### src/rtl/pmem_line_bridge.sv
// Wishbone line (LINE_W) to pmem beat (BEAT_W) bridge: writes are serialised, read beats are reassembled.
// Optional build macro PMEM_BEAT_SKIP_EN: write beats with an all-zero byte-select slice issue no pmem request.
module pmem_line_bridge #(
    parameter int ADDR_W = 12,
    parameter int LINE_W = 128,
    parameter int BEAT_W = 32
) (
    input  logic                                  clk,
    input  logic                                  rst_n,
    input  logic                                  wb_cyc,
    input  logic                                  wb_stb,
    input  logic                                  wb_we,
    input  logic [LINE_W/8-1:0]                   wb_sel,
    input  logic [ADDR_W-1:0]                     wb_adr,
    input  logic [LINE_W-1:0]                     wb_dat_m,
    output logic [LINE_W-1:0]                     wb_dat_s,
    output logic                                  wb_ack,
    output logic                                  wb_rty,
    output logic                                  pmem_read,
    output logic                                  pmem_write,
    output logic [ADDR_W+$clog2(LINE_W/8)-1:0]    pmem_address,
    output logic [BEAT_W-1:0]                     pmem_wdata,
    output logic [BEAT_W/8-1:0]                   pmem_wmask,
    input  logic [BEAT_W-1:0]                     pmem_rdata,
    input  logic                                  pmem_resp,
    output logic [1:0]                            dbg_state_o
);

    // LINE_W must be an exact multiple of BEAT_W, with at least two beats per line.
    localparam int BEATS   = LINE_W / BEAT_W;
    localparam int BIDX_W  = $clog2(BEATS);
    localparam int BSEL_W  = BEAT_W / 8;
    localparam int BOFF_W  = $clog2(BSEL_W);
    localparam int SEL_W   = LINE_W / 8;

    // Handshake: a request is wb_cyc&wb_stb seen in IDLE; it completes with a single-cycle wb_ack,
    // and wb_rty mirrors the request while a line is in flight. A pmem beat is held until pmem_resp.
    typedef enum logic [1:0] {
        S_IDLE    = 2'd0,
        S_WR_BEAT = 2'd1,
        S_RD_BEAT = 2'd2,
        S_DONE    = 2'd3
    } state_t;

    state_t              state_q, state_d;
    logic [BIDX_W-1:0]   beat_q,  beat_d;
    logic [ADDR_W-1:0]   adr_q,   adr_d;
    logic [SEL_W-1:0]    sel_q,   sel_d;
    logic [LINE_W-1:0]   wline_q, wline_d;
    logic [LINE_W-1:0]   rline_q, rline_d;

    logic [BSEL_W-1:0]   cur_sel;
    logic                beat_last;
    logic                beat_skip;
    logic                rest_masked;
    logic [ADDR_W+BIDX_W+BOFF_W-1:0] beat_addr;

    assign cur_sel   = sel_q[beat_q*BSEL_W +: BSEL_W];
    assign beat_last = (beat_q == BIDX_W'(BEATS-1));
    assign beat_addr = {adr_q, beat_q, {BOFF_W{1'b0}}};

`ifdef PMEM_BEAT_SKIP_EN
    // rest_masked covers the current beat and every later one, so a trailing run of empty beats ends at once.
    assign beat_skip   = (cur_sel == '0);
    assign rest_masked = ((sel_q >> (beat_q*BSEL_W)) == '0);
`else
    assign beat_skip   = 1'b0;
    assign rest_masked = 1'b0;
`endif

    always_ff @(posedge clk or negedge rst_n) begin
        if (!rst_n) begin
            state_q <= S_IDLE;
            beat_q  <= '0;
            adr_q   <= '0;
            sel_q   <= '0;
            wline_q <= '0;
            rline_q <= '0;
        end else begin
            state_q <= state_d;
            beat_q  <= beat_d;
            adr_q   <= adr_d;
            sel_q   <= sel_d;
            wline_q <= wline_d;
            rline_q <= rline_d;
        end
    end

    always_comb begin
        state_d      = state_q;
        beat_d       = beat_q;
        adr_d        = adr_q;
        sel_d        = sel_q;
        wline_d      = wline_q;
        rline_d      = rline_q;
        wb_ack       = 1'b0;
        wb_rty       = 1'b0;
        pmem_read    = 1'b0;
        pmem_write   = 1'b0;
        pmem_address = '0;
        pmem_wdata   = '0;
        pmem_wmask   = '0;

        case (state_q)
            S_IDLE: begin
                if (wb_cyc && wb_stb) begin
                    adr_d  = wb_adr;
                    sel_d  = wb_sel;
                    beat_d = '0;
                    if (wb_we) begin
                        wline_d = wb_dat_m;
                        state_d = S_WR_BEAT;
                    end else begin
                        state_d = S_RD_BEAT;
                    end
                end
            end

            S_WR_BEAT: begin
                wb_rty       = wb_cyc & wb_stb;
                pmem_address = beat_addr;
                if (beat_skip) begin
                    if (rest_masked) begin
                        state_d = S_DONE;
                    end else begin
                        beat_d = beat_q + BIDX_W'(1);
                    end
                end else begin
                    pmem_write = 1'b1;
                    pmem_wdata = wline_q[beat_q*BEAT_W +: BEAT_W];
                    pmem_wmask = cur_sel;
                    if (pmem_resp) begin
                        if (beat_last) begin
                            state_d = S_DONE;
                        end else begin
                            beat_d = beat_q + BIDX_W'(1);
                        end
                    end
                end
            end

            S_RD_BEAT: begin
                wb_rty       = wb_cyc & wb_stb;
                pmem_read    = 1'b1;
                pmem_address = beat_addr;
                if (pmem_resp) begin
                    rline_d[beat_q*BEAT_W +: BEAT_W] = pmem_rdata;
                    if (beat_last) begin
                        state_d = S_DONE;
                    end else begin
                        beat_d = beat_q + BIDX_W'(1);
                    end
                end
            end

            S_DONE: begin
                wb_ack  = 1'b1;
                state_d = S_IDLE;
            end

            default: begin
                state_d = S_IDLE;
            end
        endcase
    end

    // The read line is only ever overwritten by read beat captures, so it holds across writes.
    assign wb_dat_s    = rline_q;
    assign dbg_state_o = state_q;

endmodule

### config.mk
export PLATFORM = ihp-sg13g2
export DESIGN_NAME = pmem_line_bridge
export DESIGN_NICKNAME = d
export VERILOG_FILES = /design/src/rtl/pmem_line_bridge.sv
export SDC_FILE = /design/constraint.sdc
export NUM_CORES = 1
export LEC_CHECK = 0
export ABC_AREA = 1
export BUFFER_PORTS_ARGS = -buffer_cell sg13g2_buf_2
export CORE_UTILIZATION = 40
export CTS_CLUSTER_SIZE = 7
export DETAILED_ROUTE_END_ITERATION = 8
export HOLD_SLACK_MARGIN = 0.03
export SYNTH_ARGS = -nofsm -noshare
export SYNTH_HDL_FRONTEND = slang
export SYNTH_SLANG_ARGS = --single-unit
### constraint.sdc
create_clock -name clk -period 1.1 [get_ports clk]
set_input_delay 0.055 -clock clk [delete_from_list [all_inputs] [get_ports clk]]
set_output_delay 0.055 -clock clk [all_outputs]
set_load 0.01 [all_outputs]
# ---- Yosys cells after proc, flatten, opt, wreduce, memory -nomap -nowiden
# Cells that the tools add are included.
dict set report classes {
  shifts 4
  n_eq_ne 8
  n_reduce_logical 9
  div 0
  order_cmp 0
  n_mul 0
  add_sub_neg 2
  bitwise_logic 1
  n_mux 17
}
# op n
set ops {}
lappend ops {{bitwise mux 128 bit} 1}
lappend ops {{variable shift 32 x 34 -> 128 bit, first input constant} 1}
lappend ops {{indexed part select 128 x 8 -> 32 bit} 1}
lappend ops {{indexed part select 32 x 34 -> 128 bit} 1}
lappend ops {{negator 7 -> 34 bit} 1}
lappend ops {{2-to-1 mux 32 bit} 1}
lappend ops {{2-to-1 mux 16 bit} 1}
lappend ops {{indexed part select 16 x 5 -> 4 bit} 1}
lappend ops {{2-to-1 mux 2 bit} 7}
lappend ops {{equality test 2 bit, second input constant} 3}
lappend ops {{case mux 2 bit (3 select lines)} 1}
lappend ops {{AND reduction 3 bit} 2}
lappend ops {{2-to-1 mux 1 bit} 4}
lappend ops {{2-to-1 mux 4 bit} 1}
lappend ops {{inequality test 2 x 1 -> 1 bit, second input constant} 2}
lappend ops {{inequality test 2 bit, second input constant} 2}
lappend ops {{case mux 2 bit (2 select lines)} 1}
lappend ops {{AND reduction 2 bit} 2}
lappend ops {{AND reduction 4 bit} 1}
lappend ops {{adder 2 x 1 -> 2 bit, second input constant} 1}
lappend ops {{equality test 2 x 1 -> 1 bit, second input constant} 1}
lappend ops {{logical NOT 2 bit} 1}
lappend ops {{nonzero test 2 bit} 1}
lappend ops {{OR reduction 2 bit} 1}
lappend ops {{other kinds (2)} 2}
dict set report word_totals {
  ram_bits 0
  reg_bits 288
  mem_bits_ro 0
  latchBits 0
  output_inout_bits 186
  memories 0
  word_cells 47
  input_bits 194
}

# ---- Depth between registers and ports, before layout
# Gate-level depths: netlist of the first run.
dict set report depth {
  ltp_word 4
  depth_mapped 9
  mapped_depth_nobuf 7
}

# ---- Worst setup path before layout of the first run
# No wires, ideal clock.
dict set report synth_path {
  path_kind {register to register}
  start {reg state_q[1], in the netlist dbg_state_o[1]}
  end {reg rline_q[119], in the netlist wb_dat_s[119]}
  path_buffers 3
  t_arrival_ns 0.881
  stages_incl_launch_ff 10
  path_slack_ns 0.096
  setup_time_ns 0.122
  period_less_slack_ns 1.004
  cell_sequence {dfrbpq_1 buf_8 inv_2 nor2_2 nand2_2 nor2_1 buf_8 buf_8 nor2_1 a21oi_1}
}
dict set report synth_between {
  elab_chain_cells 2
}
# item line_no
set synth_lines {}
lappend synth_lines {{from (decl)} 45} ;# state_t state_q, state_d;
lappend synth_lines {{from (signal assigned)} 80} ;# state_q <= state_d;
lappend synth_lines {{equality test 2 bit} 104} ;# case (state_q)
lappend synth_lines {{AND reduction 2 bit (no line)} -}
lappend synth_lines {{to (signal assigned)} 85} ;# rline_q <= rline_d;
lappend synth_lines {{to (decl)} 50} ;# logic [LINE_W-1:0] rline_q, rline_d;
# Every way passes these cells.
# A chain may end at the register's enable or synchronous reset.

# ---- Final worst setup path of the first run
dict set report layout_path {
  start {reg beat_q[1]}
  end {out pmem_wdata[14]}
}
dict set report layout_between {
  elab_chain_cells 2
}
# item line_no
set layout_lines {}
lappend layout_lines {{from (decl)} 46} ;# logic [BIDX_W-1:0] beat_q, beat_d;
lappend layout_lines {{from (signal assigned)} 81} ;# beat_q <= beat_d;
lappend layout_lines {{indexed part select 128 x 8 -> 32 bit} 130} ;# pmem_wdata = wline_q[beat_q*BEAT_W +: BEAT_W];
lappend layout_lines {{2-to-1 mux 32 bit} 104}
lappend layout_lines {{to (decl)} 22} ;# output logic [BEAT_W-1:0] pmem_wdata,
# Every way passes these cells.

==> results.md, run 1 <==
- # IOs: 380
- Startpoint Class: register
- Mapped Cells: 1249
- Global-route usage over all layers: 10.6%
- Pre-CTS setup slack: -0.0720 ns
- Initial antenna violation count: 0
- Tap Count: 0
- Post-DP Area: 0.0269 mm²
- Grt ovf: 0
- CTS H-Tree Depth: 3
- Final Hold Fails: 0
- Most common cell on crit path: buf_16
- Ys flop type: dfrbpq_1
- DR WL/cell: 32.6 µm
- Cell Pwr Density: 1280 mW/mm²
- Final worst slack: -0.219 ns
- Detailed placement HPWL: 44000 µm
- Crit path cell chain: buf_1, nor2_2, buf_8, buf_16, buf_16, a22oi_1, a21oi_2, buf_2
- Vias in the first global route: 12300
- Detailed-route wire length: 67100 µm
- TritonCTS Buffers: 51
- Clk buf depth: 3
- WL Metal4: 3190 µm
- CTS sink cnt: 288
- Row cnt: 62
- Die area: 0.0749 mm²
- Detail Route Antenna Nets: 0
- First-pass GRT wire length: 93100 µm
- Slew @ Worst Pin: 0.251 ns
- Synthesis Warnings: 1
- Commonest non-fill, non-tap cell in the layout: buf_2
- Sequential fraction of the synthesis area: 61.9%
- VDD IR max: 0.0181 V
- Chip height: 274 µm
- Metal3 Routed Length: 30000 µm
- Most frequent cells in the layout: 413 x buf_2, 284 x dfrbpq_1, 192 x o21ai_1
- RSZ-0062 raised after global routing: yes
- Top sig layer: Metal5
- Worst path top cell family by delay: buffers and inverters
- WP depth: 8
- Starting density of the core: 40.8%
- Port buffer count: 377
- Initial DRC Count: 845
- Metal2 Wirelength: 33900 µm
- LEAKAGE: 1630 nW
- Fin crit period: 1.32 ns
- Bufs and invs on worst path: 5
- GPL Wtd Cong: 0.613
- Nets: 2248
- Hold Path Stages: 4
- CP required: 1.04 ns
- DR pass1 iterations: 4
- Clock skew: 0.00660 ns
- Cell area after synthesis: 0.0228 mm²
- Final Max Slew Viols: 0
- Final hold slack: 0.0785 ns
- Reg2Reg Depth: 9
- Die span in x: 274 µm
- Fillers: 2317
- Pins over their fanout limit: 0
- Critical path data arrival time: 1.26 ns
- Area delta synth->final: 63.0%
- CTS tree: built
- Final core utilization: 66.6%
- Max frequency: 758 MHz
- Pin count of the biggest net entering global routing: 9
- Core Box Area: 0.0558 mm²
- ANT cells: 0
- Outcome: complete, but fails checks
- # DRC: 0
- Design Area, Final: 0.0372 mm²
- Clock latency on the worst-skew pair: 0.31 ns
- Share of cells above drive strength 1: 37.3%
- Distinct cells, synth: 24
- Pwr Total: 0.0475 W
- Violated checks: setup timing
- Setup crit end kind: output pin
- WS Path Type: register to output pin
- Worst slew margin relative to its limit: 90.0%
- DR vias: 12200
- Routed vias/inst: 5.92
- Hold Path Class: input port to register
- Avg Cell Area, Syn: 18.2 µm²
- Tcrit/Tclk final: 120%
- Crit-path max FO: 8
- Max stage delay on crit path: 0.20 ns
- CTS root buf: buf_8
- Clock slew at reported path FFs: 0.03 ns
- Post-synthesis register bit count: 288
- Final Setup Violations: 219
- Max-Cap Viols: 0
- Slowest cell on the critical path: dfrbpq_2
==> Yosys cell counts (2+ instances only) <==
cell type	number	area share [%]
inv_2	3	0.096
o21ai_1	192	7.6
dfrbpq_1	288	62
nand2_1	211	6.7
buf_8	40	4.1
mux2_1	28	2.2
buf_2	13	0.52
a21oi_1	101	4.0
nand3_1	6	0.24
a22oi_1	72	3.4
inv_1	166	4.0
nand2_2	2	0.096
buf_4	21	1.3
nor2_1	72	2.3
nor2b_1	12	0.48
nor2_2	4	0.19
buf_1	11	0.35
==> worst paths after layout <==
check	start	endpoint	slack, ns
max	beat_q[1]	pmem_wdata[14]	-0.22
min	pmem_resp	wb_dat_s[73]	0.08
max reg2reg	dbg_state_o[0]	wline_q[81]	-0.12
min reg2reg	wb_dat_s[23]	wb_dat_s[23]	0.28
max in group asynchronous	rst_n	wb_dat_s[10]	0.60
min in group asynchronous	rst_n	wb_dat_s[13]	0.14
==> state kept, by name, summed over array words and instances (netlist names) <==
| signal | cells |
|---|---|
| wb_dat_s | 128 |
| wline_q | 128 |
| sel_q | 16 |
| adr_q | 12 |
| beat_q | 2 |
| dbg_state_o | 2 |
==> worst reg2reg max path, delay by kind of cell (launching register included) <==
family | cells | stage delay [ns]
AO/OA/AOI/OAI | 1 | 0.12
buffers and inverters | 6 | 0.56
flip-flops | 1 | 0.20
AND/OR/NAND/NOR | 2 | 0.19
==> cells by family after synthesis <==
family,after synthesis,share of synthesized area (%)
xor gates and xnor gates,1,0.0637
AOI/OAI and AO/OA,365,15.1
buffers and inverters,254,10.4
muxes,28,2.23
other,1,0.0318
DFF,288,61.9
and+or+nand+nor,312,10.3
==> per-layer routing <==
layer | up-vias | global-route usage, %
Metal5 | - | 0
Metal4 | 4 | 0.494
Metal3 | 455 | 17.7
Metal2 | 5791 | 24.8
Metal1 | 5952 | -
==> power breakdown <==
group | switching (W) | internal [W] | total, W
Clock | 0.00339 | 0.00703 | 0.0104
Sequential | 0.00217 | 0.0212 | 0.0233
Combinational | 0.00633 | 0.00742 | 0.0138
Total | 0.0119 | 0.0356 | 0.0475
==> through the flow <==
step | std cells | setup TNS (ns)
2_1_floorplan | 1250 | 0
3_3_place_gp | 1749 | -1.00
3_5_place_dp | 1749 | -1.62
4_1_cts | 2039 | -10.0
5_1_grt | 2060 | -35.41
6_report | 2060 | -14.32
==> area by class of cell <==
type                            count  area [µm²]  share of cell area, %
Sequential cell                   288       14100                   38.0
Timing Repair Buffer              836       12800                   34.5
Multi-Input combinational cell    706        6830                   18.4
Tie cell                            2        14.5                 0.0391
Inverter                          169         940                   2.53
Clock buffer                       58        2430                   6.55
Clock inverter                      1        5.44                 0.0146
==> repair_timing <==
action	4_1_cts	5_1_grt
pin swaps	38	67
setup buffers	50	29
hold buffers	189	0
hold endpoints to repair	285	0
setup endpoints to repair	127	308
resized for setup	155	308
Note: power is estimated with default switching activity, not from simulation.
==> inputs of run 2 (changes only) <==
--- a/config.mk
+++ b/config.mk
@@ -8,9 +8,10 @@
 export ABC_AREA = 1
 export BUFFER_PORTS_ARGS = -buffer_cell sg13g2_buf_2
 export CORE_UTILIZATION = 40
-export CTS_CLUSTER_SIZE = 7
+export CTS_CLUSTER_SIZE = 8
 export DETAILED_ROUTE_END_ITERATION = 8
 export HOLD_SLACK_MARGIN = 0.03
+export RECOVER_POWER = 25
 export SYNTH_ARGS = -nofsm -noshare
 export SYNTH_HDL_FRONTEND = slang
 export SYNTH_SLANG_ARGS = --single-unit
==> results.md, run 2 (synthesized netlist as in run 1, its figures left out) <==
- Outcome: complete, but fails checks (unchanged)
- Violated checks: setup timing (unchanged)
- Grt ovf: 0 (unchanged)
- FF-to-FF Start: dbg_state_o[0] (unchanged)
- Commonest non-fill, non-tap cell in the layout: buf_2 (unchanged)
- First-pass GRT wire length: 93500 µm (was 93100 µm)
- Initial antenna violation count: 0 (unchanged)
- DR WL/cell: 33.5 µm (was 32.6 µm)
- Crit-path max FO: 8 (unchanged)
- Pins over their fanout limit: 0 (unchanged)
- Fin crit period: 1.30 ns (was 1.32 ns)
- CTS tree: built (unchanged)
- Row cnt: 62 (unchanged)
- Initial DRC Count: 867 (was 845)
- Detailed-route wire length: 68700 µm (was 67100 µm)
- Max frequency: 770 MHz (was 758 MHz)
- WS Path Type: register to output pin (unchanged)
- DR pass1 iterations: 4 (unchanged)
- Chip height: 274 µm (unchanged)
- Pwr Total: 0.0460 W (was 0.0475 W)
- RSZ-0062 raised after global routing: yes (unchanged)
- Detailed placement HPWL: 44000 µm (unchanged)
- LEAKAGE: 1640 nW (was 1630 nW)
- VDD IR max: 0.0280 V (was 0.0181 V)
- Vias in the first global route: 12300 (about the same)
- Hold Path Class: input port to register (unchanged)
- Clock latency on the worst-skew pair: 0.31 ns (about the same)
- Pin count of the biggest net entering global routing: 9 (unchanged)
- # DRC: 0 (unchanged)
- CTS sink cnt: 288 (unchanged)
- CP endpoint: pmem_wdata[20] (was pmem_wdata[14])
- Final Hold Fails: 0 (unchanged)
- Clock skew: 0.0125 ns (was 0.00660 ns)
- # IOs: 380 (unchanged)
- CTS H-Tree Depth: 3 (unchanged)
- Die span in x: 274 µm (unchanged)
- Starting density of the core: 40.8% (unchanged)
- Slew @ Worst Pin: 0.279 ns (was 0.251 ns)
- Most frequent cells in the layout: 399 x buf_2, 284 x dfrbpq_1, 192 x o21ai_1 (was 413 x buf_2, 284 x dfrbpq_1, 192 x o21ai_1)
- Reg2Reg Depth: 9 (unchanged)
- R2r setup slk: -0.10 ns (was -0.12 ns)
- Tap Count: 0 (unchanged)
- Nets: 2241 (was 2248)
- DR vias: 12300 (was 12200)
- Max-Cap Viols: 0 (unchanged)
- Cell Pwr Density: 1240 mW/mm² (was 1280 mW/mm²)
- Area delta synth->final: 62.6% (was 63.0%)
- Detail Route Antenna Nets: 0 (unchanged)
- CTS root buf: buf_8 (unchanged)
- Tcrit/Tclk final: 118% (was 120%)
- Setup crit end kind: output pin (unchanged)
- Core Box Area: 0.0558 mm² (unchanged)
- Worst slew margin relative to its limit: 88.9% (was 90.0%)
- Clk buf depth: 3 (unchanged)
- Final Max Slew Viols: 0 (unchanged)
- Die area: 0.0749 mm² (unchanged)
- Global-route usage over all layers: 10.6% (about the same)
- Clock slew at reported path FFs: 0.03 ns (about the same)
- Final hold slack: 0.0887 ns (was 0.0785 ns)
- Routed vias/inst: 6.01 (was 5.92)
- CP Launch Point: beat_q[1] (unchanged)
- RR Endpoint: wb_dat_s[74] (was wline_q[81])
- Startpoint Class: register (unchanged)
- Share of cells above drive strength 1: 38.5% (was 37.3%)
- Pre-CTS setup slack: -0.0720 ns (unchanged)
- CP required: 1.04 ns (about the same)
- ANT cells: 0 (unchanged)
- Port buffer count: 377 (unchanged)
- Final worst slack: -0.199 ns (was -0.219 ns)
- TritonCTS Buffers: 45 (was 51)
- Final Setup Violations: 135 (was 219)
- Critical path data arrival time: 1.24 ns (was 1.26 ns)
- Setup tns final: -9.32 ns (was -14.32 ns)
- GPL Wtd Cong: 0.613 (unchanged)
- Fillers: 2275 (was 2317)
-- run 2: cell count changes in the layout (fill, tap and decap cells not counted), moves of 9 or more --
| cell | delta |
|---|---|
| buf_8 | -13 |
| buf_1 | +17 |
| buf_2 | -14 |
| nor2_2 | +22 |
| a21oi_2 | +18 |
| a21oi_1 | -18 |
| nand2_1 | -9 |
| nor2_1 | -22 |
| nand2_2 | +9 |
-- run 2: what timing repair did --
item | CTS | global route
hold buffers | 189 | 0
setup buffers | 43 | 32
pin swaps | 37 | 67
hold endpoints to repair | 285 | 0
setup endpoints to repair | 139 | 319
resized for setup | 196 | 323
-- run 2: worst max-delay path, stage by stage (launching register included) --
cell	delay, ns
dfrbpq_2	0.21
buf_2	0.09
nor2_2	0.09
buf_8	0.10
buf_16	0.08
buf_8	0.07
a22oi_1	0.08
a21oi_2	0.11
buf_2	0.12
-- run 2: how the worst min path moves through the flow --
stage,from,to,slack (ns),cells past startpoint
2_1_floorplan,rst_n,adr_q[0],0.15,0
3_3_place_gp,wb_dat_m[115],wline_q[115],0.23,3
3_5_place_dp,wb_dat_m[58],wline_q[58],0.23,3
4_1_cts,pmem_resp,wb_dat_s[71],0.06,4
5_1_grt,pmem_resp,wb_dat_s[73],0.07,4
6_report,pmem_resp,wb_dat_s[73],0.09,4
-- run 2: area by class of cell --
cell class	count	area [µm²]	area share, %
clock buffers	49	2030	5.47
inverters	169	940	2.54
multi-input cells	706	7030	19.0
flip-flops and latches	288	14100	38.1
tie cells	2	14.5	0.0392
repair buffers	835	12900	34.9
-- run 2: per-layer routing --
metal / GRT usage [%] / wire, µm / vias to the layer above / part of all wire [%]
Metal1: - / - / 5938 / -
Metal2: 25.0 / 35500 / 5978 / 52
Metal3: 17.7 / 30300 / 386 / 44
Metal4: 0.426 / 2790 / 6 / 4.1
Metal5: 0 / 82 / - / 0.12
-- run 2: through the flow --
step,util (%),area [µm²],cells
2_1_floorplan,-,22800,1250
3_3_place_gp,48.2,26900,1749
3_5_place_dp,48.2,26900,1749
4_1_cts,60.6,33800,2025
5_1_grt,66.4,37000,2049
6_report,66.4,37000,2049
-- run 2: power by group --
part / internal (W) / switching, W
Combinational: 0.00719 / 0.00639
Sequential: 0.0212 / 0.00228
Clock: 0.00586 / 0.00317
Total: 0.0342 / 0.0118
==> inputs of run 3 (changes only) <==
--- a/config.mk
+++ b/config.mk
@@ -12,6 +12,7 @@
 export DETAILED_ROUTE_END_ITERATION = 8
 export HOLD_SLACK_MARGIN = 0.03
 export RECOVER_POWER = 25
+export SETUP_SLACK_MARGIN = 0.1
 export SYNTH_ARGS = -nofsm -noshare
 export SYNTH_HDL_FRONTEND = slang
 export SYNTH_SLANG_ARGS = --single-unit
==> results.md, run 3 (synthesized netlist as in run 1, its figures left out) <==
- Outcome: complete, but fails checks (unchanged)
- Violated checks: setup timing (unchanged)
- Reg2Reg Depth: 11 (was 9)
- Initial antenna violation count: 0 (unchanged)
- Slowest cell on the critical path: dfrbpq_2 (unchanged)
- Clock skew: 0.00693 ns (was 0.0125 ns)
- LEAKAGE: 1600 nW (was 1640 nW)
- Die area: 0.0749 mm² (unchanged)
- Slew @ Worst Pin: 0.281 ns (was 0.279 ns)
- CP required: 1.26 ns (was 1.04 ns)
- Crit-path max FO: 8 (unchanged)
- CP endpoint: wb_dat_s[83] (was pmem_wdata[20])
- WP depth: 11 (was 8)
- Setup crit end kind: register (was output pin)
- Final worst slack: -0.223 ns (was -0.199 ns)
- Bufs and invs on worst path: 8 (was 5)
- ANT cells: 0 (unchanged)
- Commonest non-fill, non-tap cell in the layout: buf_2 (unchanged)
- Clk pwr share: 19.1% (was 19.6%)
- Detailed-route wire length: 69700 µm (was 68700 µm)
- Share of cells above drive strength 1: 41.4% (was 38.5%)
- Routed vias/inst: 5.98 (was 6.01)
- # IOs: 380 (unchanged)
- Global-route usage over all layers: 11.1% (was 10.6%)
- Switch Pwr: 0.0121 W (was 0.0118 W)
- CTS root buf: buf_8 (unchanged)
- Max stage delay on crit path: 0.20 ns (was 0.21 ns)
- Fillers: 2138 (was 2275)
- First-pass GRT wire length: 97100 µm (was 93500 µm)
- Detailed placement HPWL: 44300 µm (was 44000 µm)
- Row cnt: 62 (unchanged)
- CTS sink cnt: 288 (unchanged)
- WS Path Type: register to register (was register to output pin)
- Layout Cells excl Fill: 2106 (was 2049)
- Combinational power share: 30.9% (was 29.5%)
- Port buffer count: 377 (unchanged)
- GPL Wtd Cong: 0.615 (was 0.613)
- Grt ovf: 0 (unchanged)
- Detail Route Antenna Nets: 0 (unchanged)
- TritonCTS Buffers: 45 (unchanged)
- Pin count of the biggest net entering global routing: 9 (unchanged)
- Vias in the first global route: 12700 (was 12300)
- Most common cell on crit path: buf_1
- Pwr Total: 0.0469 W (was 0.0460 W)
- Chip height: 274 µm (unchanged)
- Worst slew margin relative to its limit: 88.8% (was 88.9%)
- Final Setup Violations: 270 (was 135)
- Startpoint Class: register (unchanged)
- Fin crit period: 1.32 ns (was 1.30 ns)
- Most frequent cells in the layout: 407 x buf_2, 284 x dfrbpq_1, 192 x o21ai_1 (was 399 x buf_2, 284 x dfrbpq_1, 192 x o21ai_1)
- Clock slew at reported path FFs: 0.03 ns (about the same)
- R2r setup slk: -0.22 ns (was -0.10 ns)
- FF-to-FF Start: beat_q[0] (was dbg_state_o[0])
- CP Launch Point: beat_q[0] (was beat_q[1])
- Tap Count: 0 (unchanged)
- Design internal power: 0.0348 W (was 0.0342 W)
- Final Max Slew Viols: 0 (unchanged)
- Post-Place Cells: 1768 (was 1749)
- Pins over their fanout limit: 0 (unchanged)
- Core Box Area: 0.0558 mm² (unchanged)
- Hold Path Class: input port to register (unchanged)
- RR Endpoint: wb_dat_s[83] (was wb_dat_s[74])
- VDD IR max: 0.0163 V (was 0.0280 V)
- DR pass1 iterations: 4 (unchanged)
- Final Hold Fails: 0 (unchanged)
- Net Sw Frac: 25.8% (was 25.7%)
- Seq pwr share: 50.0% (was 50.9%)
- Max-Cap Viols: 0 (unchanged)
- Nets: 2298 (was 2241)
- Clock latency on the worst-skew pair: 0.31 ns (about the same)
- # DRC: 0 (unchanged)
- Area delta synth->final: 68.6% (was 62.6%)
- Worst path top cell family by delay: buffers and inverters (unchanged)
- Crit path cell chain: buf_2, nor2_2, buf_1, buf_1, buf_1, buf_1, nand3_1, buf_4, buf_16, buf_16, o21ai_1 (was buf_2, nor2_2, buf_8, buf_16, buf_8, a22oi_1, a21oi_2, buf_2)
- Max frequency: 756 MHz (was 770 MHz)
- Clk buf depth: 3 (unchanged)
- Starting density of the core: 40.8% (unchanged)
- Tcrit/Tclk final: 120% (was 118%)
- CTS tree: built (unchanged)
- Die span in x: 274 µm (unchanged)
- RSZ-0062 raised after global routing: yes (unchanged)
- Initial DRC Count: 803 (was 867)
- CTS H-Tree Depth: 3 (unchanged)
- DR WL/cell: 33.1 µm (was 33.5 µm)
- Critical path data arrival time: 1.48 ns (was 1.24 ns)
- DR vias: 12600 (was 12300)
- Cell Pwr Density: 1220 mW/mm² (was 1240 mW/mm²)
run 3: worst min-delay path by stage:
| stage | start | endpoint | cells after the start |
|---|---|---|---|
| 4_1_cts | wb_we | dbg_state_o[1] | 5 |
| 6_report | wb_we | dbg_state_o[1] | 5 |
| 3_3_place_gp | wb_dat_m[22] | wline_q[22] | 3 |
| 5_1_grt | wb_we | dbg_state_o[1] | 5 |
| 3_5_place_dp | wb_dat_m[54] | wline_q[54] | 3 |
| 2_1_floorplan | rst_n | adr_q[0] | 0 |
run 3: area by class of cell:
| type | count | area, µm² | share of cell area, % |
|---|---|---|---|
| Timing Repair Buffer | 892 | 14100 | 36.7 |
| Sequential cell | 288 | 14100 | 36.7 |
| Tie cell | 2 | 14.5 | 0.0378 |
| Multi-Input combinational cell | 706 | 7210 | 18.8 |
| Inverter | 169 | 943 | 2.46 |
| Clock buffer | 49 | 2030 | 5.28 |
run 3: metal layers:
layer / part of all wire [%] / vias to the layer above / GRT usage (%) / wire, µm
Metal4: 4.7 / 0 / 0.494 / 3280
Metal5: 0 / - / 0 / 0
Metal2: 51 / 6082 / 26.5 / 35400
Metal1: - / 6045 / - / -
Metal3: 44 / 470 / 18.1 / 31000
run 3: per-stage QoR:
step           setup slack, ns  utilization [%]  instance area [µm²]  TNS (ns)  hold slack, ns
2_1_floorplan            0.123                -                22800         0           0.152
3_5_place_dp            -0.220             48.9                27300     -8.69           0.232
6_report                -0.223             68.8                38400    -29.39           0.106
4_1_cts                 -0.208             64.4                35900    -15.38          0.0477
5_1_grt                 -0.323             68.8                38400    -53.05           0.102
3_3_place_gp           -0.0313             48.9                27300    -0.330           0.230
run 3: power groups by stage:
stage	sequential [W]	clock (W)	combinational, W
floorplan	0.0229	0	0.00470
global placement	0.0231	0	0.00941
detailed placement	0.0231	0	0.00965
CTS	0.0232	0.00895	0.0122
global route	0.0238	0.00935	0.0155
finish	0.0235	0.00898	0.0145
run 3: worst reg2reg max path, stage by stage, from the launching register on:
cell and delay, ns:
dfrbpq_2 0.20, buf_2 0.08, nor2_2 0.08, buf_1 0.09
buf_1 0.07, buf_1 0.06, buf_1 0.06, nand3_1 0.09
buf_4 0.12, buf_16 0.10, buf_16 0.08, o21ai_1 0.12
run 3: repair_timing:
item / CTS / global route
pin swaps: 58 / 57
setup buffers: 69 / 31
setup endpoints to repair: 306 / 340
gates resized for setup: 344 / 263
hold endpoints to repair: 282 / 0
hold buffers: 189 / 0
